### config.mk
export PLATFORM = asap7
export DESIGN_NAME = branch_predictor_flat
export DESIGN_NICKNAME = d
export VERILOG_FILES = /design/src/rtl/bp_pkg.sv /design/src/rtl/branch_predictor_if.sv /design/src/rtl/bp_ras.sv /design/src/rtl/branch_predictor.sv /design/src/flat_wrapper.sv
export SDC_FILE = /design/constraint.sdc
export NUM_CORES = 2
export LEC_CHECK = 0
export ABC_CLOCK_PERIOD_IN_PS = 11730
export BUFFER_PORTS_ARGS = -buffer_cell BUFx2_ASAP7_75t_R
export CORE_MARGIN = 1
export CORE_UTILIZATION = 30
export CORNER = TC
export CTS_BUF_LIST = BUFx8_ASAP7_75t_R
export DETAILED_ROUTE_END_ITERATION = 7
export REMOVE_ABC_BUFFERS = 1
export SLEW_MARGIN = 30
export SYNTH_ARGS = -nofsm -noshare
export SYNTH_HDL_FRONTEND = slang
export SYNTH_SLANG_ARGS = --single-unit
### constraint.sdc
# times in ps, capacitances in fF
create_clock -name clk -period 11730 [get_ports clk]
set_clock_uncertainty 20 [all_clocks]
set_input_delay 2346 -clock clk [delete_from_list [all_inputs] [get_ports clk]]
set_output_delay 2346 -clock clk [all_outputs]
set_load 5 [all_outputs]
### src/rtl/bp_pkg.sv
// Shared types and constants for the branch predictor: control-flow type
// encoding, counter reset/allocation values, BTB entry layout.
package bp_pkg;

    typedef enum logic [1:0] {
        BR   = 2'd0,
        JAL  = 2'd1,
        JALR = 2'd2,
        RET  = 2'd3
    } ex_type_e;

    localparam logic [1:0] CNT_RESET = 2'b01;
    localparam logic [1:0] CNT_ALLOC = 2'b10;

    // Tag is stored zero-extended into a fixed-width field so the struct does
    // not depend on the top-level PC/index parameters.
    localparam int TAG_MAX_W = 32;

    typedef struct packed {
        logic                 valid;
        logic [TAG_MAX_W-1:0] tag;
        ex_type_e             br_type;
        logic [31:0]          target;
        logic [1:0]           cnt;
    } btb_entry_t;

    // Two-bit saturating counter step.
    function automatic logic [1:0] cnt_next(input logic [1:0] cnt, input logic taken);
        if (taken) begin
            return (cnt == 2'b11) ? cnt : cnt + 2'b01;
        end
        return (cnt == 2'b00) ? cnt : cnt - 2'b01;
    endfunction

endpackage

### src/rtl/branch_predictor_if.sv
// Fetch-lookup and execute-resolve signals between pipeline and predictor.
// master = pipeline side, slave = predictor side.
interface branch_predictor_if import bp_pkg::*; #(
    parameter int PC_W = 9
) ();
    logic [PC_W-1:0] if_pc;
    logic            pred_taken;
    logic [31:0]     pred_target;

    logic            ex_valid;
    logic [PC_W-1:0] ex_pc;
    ex_type_e        ex_type;
    logic            ex_is_call;
    logic            ex_taken;
    logic [31:0]     ex_target;
    logic            ex_pred_taken;
    logic [31:0]     ex_pred_target;

    logic            mispredict;
    logic [31:0]     redirect_pc;

    modport master (
        output if_pc, ex_valid, ex_pc, ex_type, ex_is_call, ex_taken, ex_target,
               ex_pred_taken, ex_pred_target,
        input  pred_taken, pred_target, mispredict, redirect_pc
    );

    modport slave (
        input  if_pc, ex_valid, ex_pc, ex_type, ex_is_call, ex_taken, ex_target,
               ex_pred_taken, ex_pred_target,
        output pred_taken, pred_target, mispredict, redirect_pc
    );
endinterface

### src/rtl/bp_ras.sv
// Circular return-address stack. Push when full overwrites the oldest entry,
// pop when empty is ignored, push+pop together replaces the top.
module bp_ras #(
    parameter int DEPTH = 4
) (
    input  logic        clk,
    input  logic        reset,
    input  logic        push_i,
    input  logic        pop_i,
    input  logic [31:0] push_data_i,
    output logic [31:0] top_o,
    output logic        empty_o
);
    localparam int PTR_W = $clog2(DEPTH);
    localparam int CNT_W = PTR_W + 1;

    logic [31:0]      stack_q [DEPTH];
    logic [PTR_W-1:0] sp_q, sp_d, top_ptr, wr_ptr;
    logic [CNT_W-1:0] cnt_q, cnt_d;
    logic             wr_en;

    assign top_ptr = sp_q - PTR_W'(1);
    assign top_o   = stack_q[top_ptr];
    assign empty_o = (cnt_q == '0);

    // Next pointer/occupancy and which slot (if any) gets written.
    always_comb begin
        sp_d   = sp_q;
        cnt_d  = cnt_q;
        wr_en  = 1'b0;
        wr_ptr = sp_q;
        if (push_i && pop_i && !empty_o) begin
            wr_en  = 1'b1;
            wr_ptr = top_ptr;
        end else if (push_i) begin
            wr_en = 1'b1;
            sp_d  = sp_q + PTR_W'(1);
            if (cnt_q != CNT_W'(DEPTH)) begin
                cnt_d = cnt_q + CNT_W'(1);
            end
        end else if (pop_i && !empty_o) begin
            sp_d  = top_ptr;
            cnt_d = cnt_q - CNT_W'(1);
        end
    end

    // Pointer and occupancy registers; reset empties the stack.
    always_ff @(posedge clk or posedge reset) begin
        if (reset) begin
            sp_q  <= '0;
            cnt_q <= '0;
        end else begin
            sp_q  <= sp_d;
            cnt_q <= cnt_d;
        end
    end

    // Stack storage; contents are meaningless while the stack is empty.
    always_ff @(posedge clk) begin
        if (wr_en) begin
            stack_q[wr_ptr] <= push_data_i;
        end
    end
endmodule

### src/rtl/branch_predictor.sv
// Direct-mapped BTB with 2-bit counters, zero-latency fetch lookup and
// execute-stage update/mispredict detection. Optional return-address stack
// is built when BP_RAS_EN is defined; otherwise RET predicts like JALR.
module branch_predictor import bp_pkg::*; #(
    parameter int PC_W      = 9,
    parameter int ENTRIES   = 16,
    parameter int RAS_DEPTH = 4
) (
    input  logic clk,
    input  logic reset,
    branch_predictor_if.slave bus
);
    localparam int IDX_W = $clog2(ENTRIES);
    localparam int TAG_W = PC_W - IDX_W - 2;

    btb_entry_t       btb_q [ENTRIES];
    logic [IDX_W-1:0] f_idx, x_idx;
    logic [TAG_W-1:0] f_tag, x_tag;
    btb_entry_t       f_ent, x_ent, x_ent_d;
    logic             f_hit, x_hit, wr_en;
    logic             lk_taken;
    logic [31:0]      lk_target;
    logic [31:0]      seq_pc;

    assign f_idx  = bus.if_pc[IDX_W+1:2];
    assign f_tag  = bus.if_pc[PC_W-1:IDX_W+2];
    assign x_idx  = bus.ex_pc[IDX_W+1:2];
    assign x_tag  = bus.ex_pc[PC_W-1:IDX_W+2];
    assign f_ent  = btb_q[f_idx];
    assign x_ent  = btb_q[x_idx];
    assign f_hit  = f_ent.valid && (f_ent.tag == TAG_MAX_W'(f_tag));
    assign x_hit  = x_ent.valid && (x_ent.tag == TAG_MAX_W'(x_tag));
    assign seq_pc = 32'(bus.ex_pc) + 32'd4;

`ifdef BP_RAS_EN
    logic        ras_push, ras_pop, ras_empty;
    logic [31:0] ras_top;
    logic        unused_ok;

    assign ras_push  = bus.ex_valid && bus.ex_is_call;
    assign ras_pop   = bus.ex_valid && (bus.ex_type == RET);
    assign unused_ok = ^bus.if_pc[1:0];

    bp_ras #(.DEPTH(RAS_DEPTH)) u_ras (
        .clk         (clk),
        .reset       (reset),
        .push_i      (ras_push),
        .pop_i       (ras_pop),
        .push_data_i (seq_pc),
        .top_o       (ras_top),
        .empty_o     (ras_empty)
    );
`else
    logic unused_ok;
    assign unused_ok = ^{bus.if_pc[1:0], bus.ex_is_call, 32'(RAS_DEPTH)};
`endif

    // Fetch prediction from the current (pre-update) BTB contents.
    always_comb begin
        lk_taken  = 1'b0;
        lk_target = '0;
        if (f_hit) begin
            lk_taken  = (f_ent.br_type != BR) || f_ent.cnt[1];
            lk_target = f_ent.target;
`ifdef BP_RAS_EN
            if ((f_ent.br_type == RET) && !ras_empty) begin
                lk_target = ras_top;
            end
`endif
        end
    end

    // Execute-stage update: train on hit, allocate only on a taken miss.
    always_comb begin
        x_ent_d = x_ent;
        wr_en   = 1'b0;
        if (bus.ex_valid) begin
            if (x_hit) begin
                wr_en           = 1'b1;
                x_ent_d.cnt     = cnt_next(x_ent.cnt, bus.ex_taken);
                x_ent_d.target  = bus.ex_target;
                x_ent_d.br_type = bus.ex_type;
            end else if (bus.ex_taken) begin
                wr_en   = 1'b1;
                x_ent_d = '{valid: 1'b1, tag: TAG_MAX_W'(x_tag), br_type: bus.ex_type,
                            target: bus.ex_target, cnt: CNT_ALLOC};
            end
        end
    end

    // BTB storage; reset invalidates every entry and weakens all counters.
    always_ff @(posedge clk or posedge reset) begin
        if (reset) begin
            for (int i = 0; i < ENTRIES; i++) begin
                btb_q[i] <= '{valid: 1'b0, tag: '0, br_type: BR, target: '0, cnt: CNT_RESET};
            end
        end else if (wr_en) begin
            btb_q[x_idx] <= x_ent_d;
        end
    end

    assign bus.pred_taken  = lk_taken;
    assign bus.pred_target = lk_target;
    assign bus.mispredict  = bus.ex_valid &&
                             ((bus.ex_pred_taken != bus.ex_taken) ||
                              (bus.ex_taken && (bus.ex_pred_target != bus.ex_target)));
    assign bus.redirect_pc = bus.ex_taken ? bus.ex_target : seq_pc;
endmodule

### src/flat_wrapper.sv
// flat-port wrapper written by rule: the top's interface ports become plain ports
module branch_predictor_flat import bp_pkg::*;
#(
    parameter int PC_W      = 9,
    parameter int ENTRIES   = 16,
    parameter int RAS_DEPTH = 4
)
  (clk, reset, bus_if_pc, bus_ex_valid, bus_ex_pc, bus_ex_type, bus_ex_is_call, bus_ex_taken, bus_ex_target, bus_ex_pred_taken, bus_ex_pred_target, bus_pred_taken, bus_pred_target, bus_mispredict, bus_redirect_pc);
  branch_predictor_if #(.PC_W(PC_W)) bus_i ();
  input  logic clk;
  input  logic reset;
  input wire logic [$bits(bus_i.if_pc)-1:0] bus_if_pc;
  input wire logic [$bits(bus_i.ex_valid)-1:0] bus_ex_valid;
  input wire logic [$bits(bus_i.ex_pc)-1:0] bus_ex_pc;
  input wire logic [$bits(bus_i.ex_type)-1:0] bus_ex_type;
  input wire logic [$bits(bus_i.ex_is_call)-1:0] bus_ex_is_call;
  input wire logic [$bits(bus_i.ex_taken)-1:0] bus_ex_taken;
  input wire logic [$bits(bus_i.ex_target)-1:0] bus_ex_target;
  input wire logic [$bits(bus_i.ex_pred_taken)-1:0] bus_ex_pred_taken;
  input wire logic [$bits(bus_i.ex_pred_target)-1:0] bus_ex_pred_target;
  output wire logic [$bits(bus_i.pred_taken)-1:0] bus_pred_taken;
  output wire logic [$bits(bus_i.pred_target)-1:0] bus_pred_target;
  output wire logic [$bits(bus_i.mispredict)-1:0] bus_mispredict;
  output wire logic [$bits(bus_i.redirect_pc)-1:0] bus_redirect_pc;
  assign bus_i.if_pc = bus_if_pc;
  assign bus_i.ex_valid = bus_ex_valid;
  assign bus_i.ex_pc = bus_ex_pc;
  assign bus_i.ex_type = bus_ex_type;
  assign bus_i.ex_is_call = bus_ex_is_call;
  assign bus_i.ex_taken = bus_ex_taken;
  assign bus_i.ex_target = bus_ex_target;
  assign bus_i.ex_pred_taken = bus_ex_pred_taken;
  assign bus_i.ex_pred_target = bus_ex_pred_target;
  assign bus_pred_taken = bus_i.pred_taken;
  assign bus_pred_target = bus_i.pred_target;
  assign bus_mispredict = bus_i.mispredict;
  assign bus_redirect_pc = bus_i.redirect_pc;
  branch_predictor #(.PC_W(PC_W), .ENTRIES(ENTRIES), .RAS_DEPTH(RAS_DEPTH)) u_core (.clk(clk), .reset(reset), .bus(bus_i));
endmodule
==> out/results.ini <==
[status]
status = completed

[min_path]
holdCritPathClass = flip-flop to flip-flop

[routing]
postRouteAntennaNets = 0
route.detailed.drc = 0
vias = 59468
post_drt_via_cell_ratio = 7.89
drtIter0Drc = 1660
avgRoutedWirePerCell_um = 2.98
wl_mm = 22.5
drtPass1Iterations = 4

[placement]
dp_worst_setup_slack_ps = 6365
post-dp-hpwl_mm = 13.5
placed_cells = 7264
port_buffers = 152
gp_congestion = 0.569

[timing]
worst_slack_ps = 6322
setup_viol = 0
period_needed_ps = 5408
finalMaxSlewViolations = 0
rsz0062_at_grt = no
holdWs_ps = 35.2
setup-tns-final_ps = 0
max-slew-margin-rel_pct = 30.0
finalCritPeriodShare_pct = 46.1
finalHoldViolCount = 0
tightest_slew_ps = 224
fmax_mhz = 185

[global_routing]
grt_max_degree = 146
grt_pass1_vias = 50981
overflow = 0
grtUsageTotal_pct = 8.66
grt_first_pass_wirelength_mm = 32.3

[clocking]
path_clk_slew_ps = 16
cts_hold_buf = 0
cts_resized = 0
cts.sinks = 1104
cts_max_level = 4
numCtsBuffers = 140
cts_tree = built
clk_latency_ps = 110
post-cts-setup-buffer-count = 0
clockBufferDepth = 3
cts_root_buf = BUFx8

[finish]
largest_reg_flops = 1104
n_antenna_cell = 0
top_regs = u_core.btb_q (1104)
instances_no_fill = 7534
final_net_count = 6943
syn_to_final_growth_pct = 10.7
fill_cells = 12556
final_layout_size_suffix_gt1_share_pct = 28.4
top_register = u_core.btb_q

[die]
die_w_um = 54.9
rows = 195
start_util_pct = 30.2
die_h_um = 54.9
dieArea_um2 = 3010
coreArea_um2 = 2780
ioPinCount = 156

[synth]
yosysSeqAreaShare_pct = 49.9
synth.avg_cell_area_um2 = 0.143
ys_ff_latch = 1104
syn_inst = 5847
yosys.area.top_type = DFFASRHQNx1
ys_types = 46
ys.flop_type = DFFASRHQNx1
ys_top_cells_by_count = DFFASRHQNx1, NAND2x1, INVx1
syn_area_um2 = 839
synth.most_common_cell = DFFASRHQNx1
synthArstFlopShare_pct = 100
yosysTopAreaCellShare_pct = 49.9
synthTopCellsByArea = DFFASRHQNx1, NAND2x1, OA211x2, AND2x2, AO21x1
yosys_warnings = 1

[worst_setup_path]
cp_max_fo = 45
critPathRequiredTime_ps = 9364
reg2reg_setup_slack_ps = 10967
crit_type = input port to output port
end_kind = output port
cp-start-kind = input port
crit_arrival_ps = 3042

[pwr]
leakage_nw = 626
irDropWorstVdd_mv = 0.106
p_total_uw = 287
power.density_nw_per_um2 = 310

[job]
drv_cap = 0

[metrics by stage]
stage	util [%]	cell area [um^2]
after floorplan	-	845
after global placement	31.7	882
after detailed placement	31.8	883
after CTS	32.9	916
after global routing	33.4	928
final	33.4	928
[cells in the final DEF (no fill, tap or decap), drive strengths merged]
master	count
INV	639
AND5	21
OA22	7
AO21	431
AOI211	3
NOR2	401
AND3	127
OA33	25
OA221	2
AO22	1
BUF	436
XOR2	28
OR2	23
AND4	142
AND2	524
TIEHI	1104
XNOR2	10
DFFASRHQN	1104
OAI22	6
NAND3	1
OA211	546
AOI21	7
OR4	37
OR5	14
AO32	4
NOR3	2
AO211	1
OAI21	2
NAND2	781
AO221	19
OA31	1
OA21	294
OR3	203
MAJ	1
[final cells by class]
cell class,instances,area [um^2],area share (%)
clock inverters,70,3.69,0.397
inverters,569,25.1,2.70
tie cells,1104,48.3,5.20
multi-input cells,3664,354,38.1
repair buffers,270,32.7,3.53
flip-flops and latches,1104,419,45.1
well taps,587,17.1,1.84
clock buffers,166,29.0,3.13
[path summary, 6_finish.rpt]
check,end,startpoint,cells after the start
setup reg to reg,u_core.btb_q[830]$_DFFE_PP0P_,u_core.btb_q[869]$_DFFE_PP0P_,11
hold reg to reg,u_core.btb_q[413]$_DFFE_PP0P_,u_core.btb_q[413]$_DFFE_PP0P_,1
min in group asynchronous,u_core.btb_q[1060]$_DFFE_PP0P_,reset,2
setup / recovery,bus_pred_taken,bus_if_pc[3],14
max in group asynchronous,u_core.btb_q[956]$_DFFE_PP0P_,reset,10
hold / removal,u_core.btb_q[413]$_DFFE_PP0P_,u_core.btb_q[413]$_DFFE_PP0P_,1
[kinds of logic after synthesis]
logic type               after synthesis  share of synthesized area [%]
AO/OA/AOI/OAI                       1349                           17.1
XOR/XNOR                              38                          0.727
adder cells (fa/ha/maj)                1                         0.0156
buffers and inverters               1078                           7.94
flip-flops                          1104                           49.9
other                                  1                        0.00522
AND/OR/NAND/NOR                     2276                           24.4
[power breakdown]
| group | internal, mW | switching, mW |
|---|---|---|
| Clock | 0.0490 | 0.0415 |
| Combinational | 0.0360 | 0.0308 |
| Sequential | 0.115 | 0.0151 |
[critical path, stage by stage]
cell and delay (ps):
BUFx4 39, INVx4 55, BUFx3 67, AND5x1 57
AO32x1 30, OA21x2 19, OA211x2 35, OR3x1 35
OA211x2 38, AO21x1 23, AND5x1 25, BUFx3 34
AND2x2 60, BUFx2 30
[per-layer routing]
metal  part of all wire, %  wire length, um  up-vias  global-route usage, %
M7                       0                0        -                      0
M6                   0.036                8        0                      0
M5                     2.2              492        8                   1.51
M4                      12             2650      380                   2.40
M3                      49            11000     4087                   17.5
M2                      37             8360    34695                   20.9
M1                       -                -    20298                      -
(Power assumes the default switching activity.)
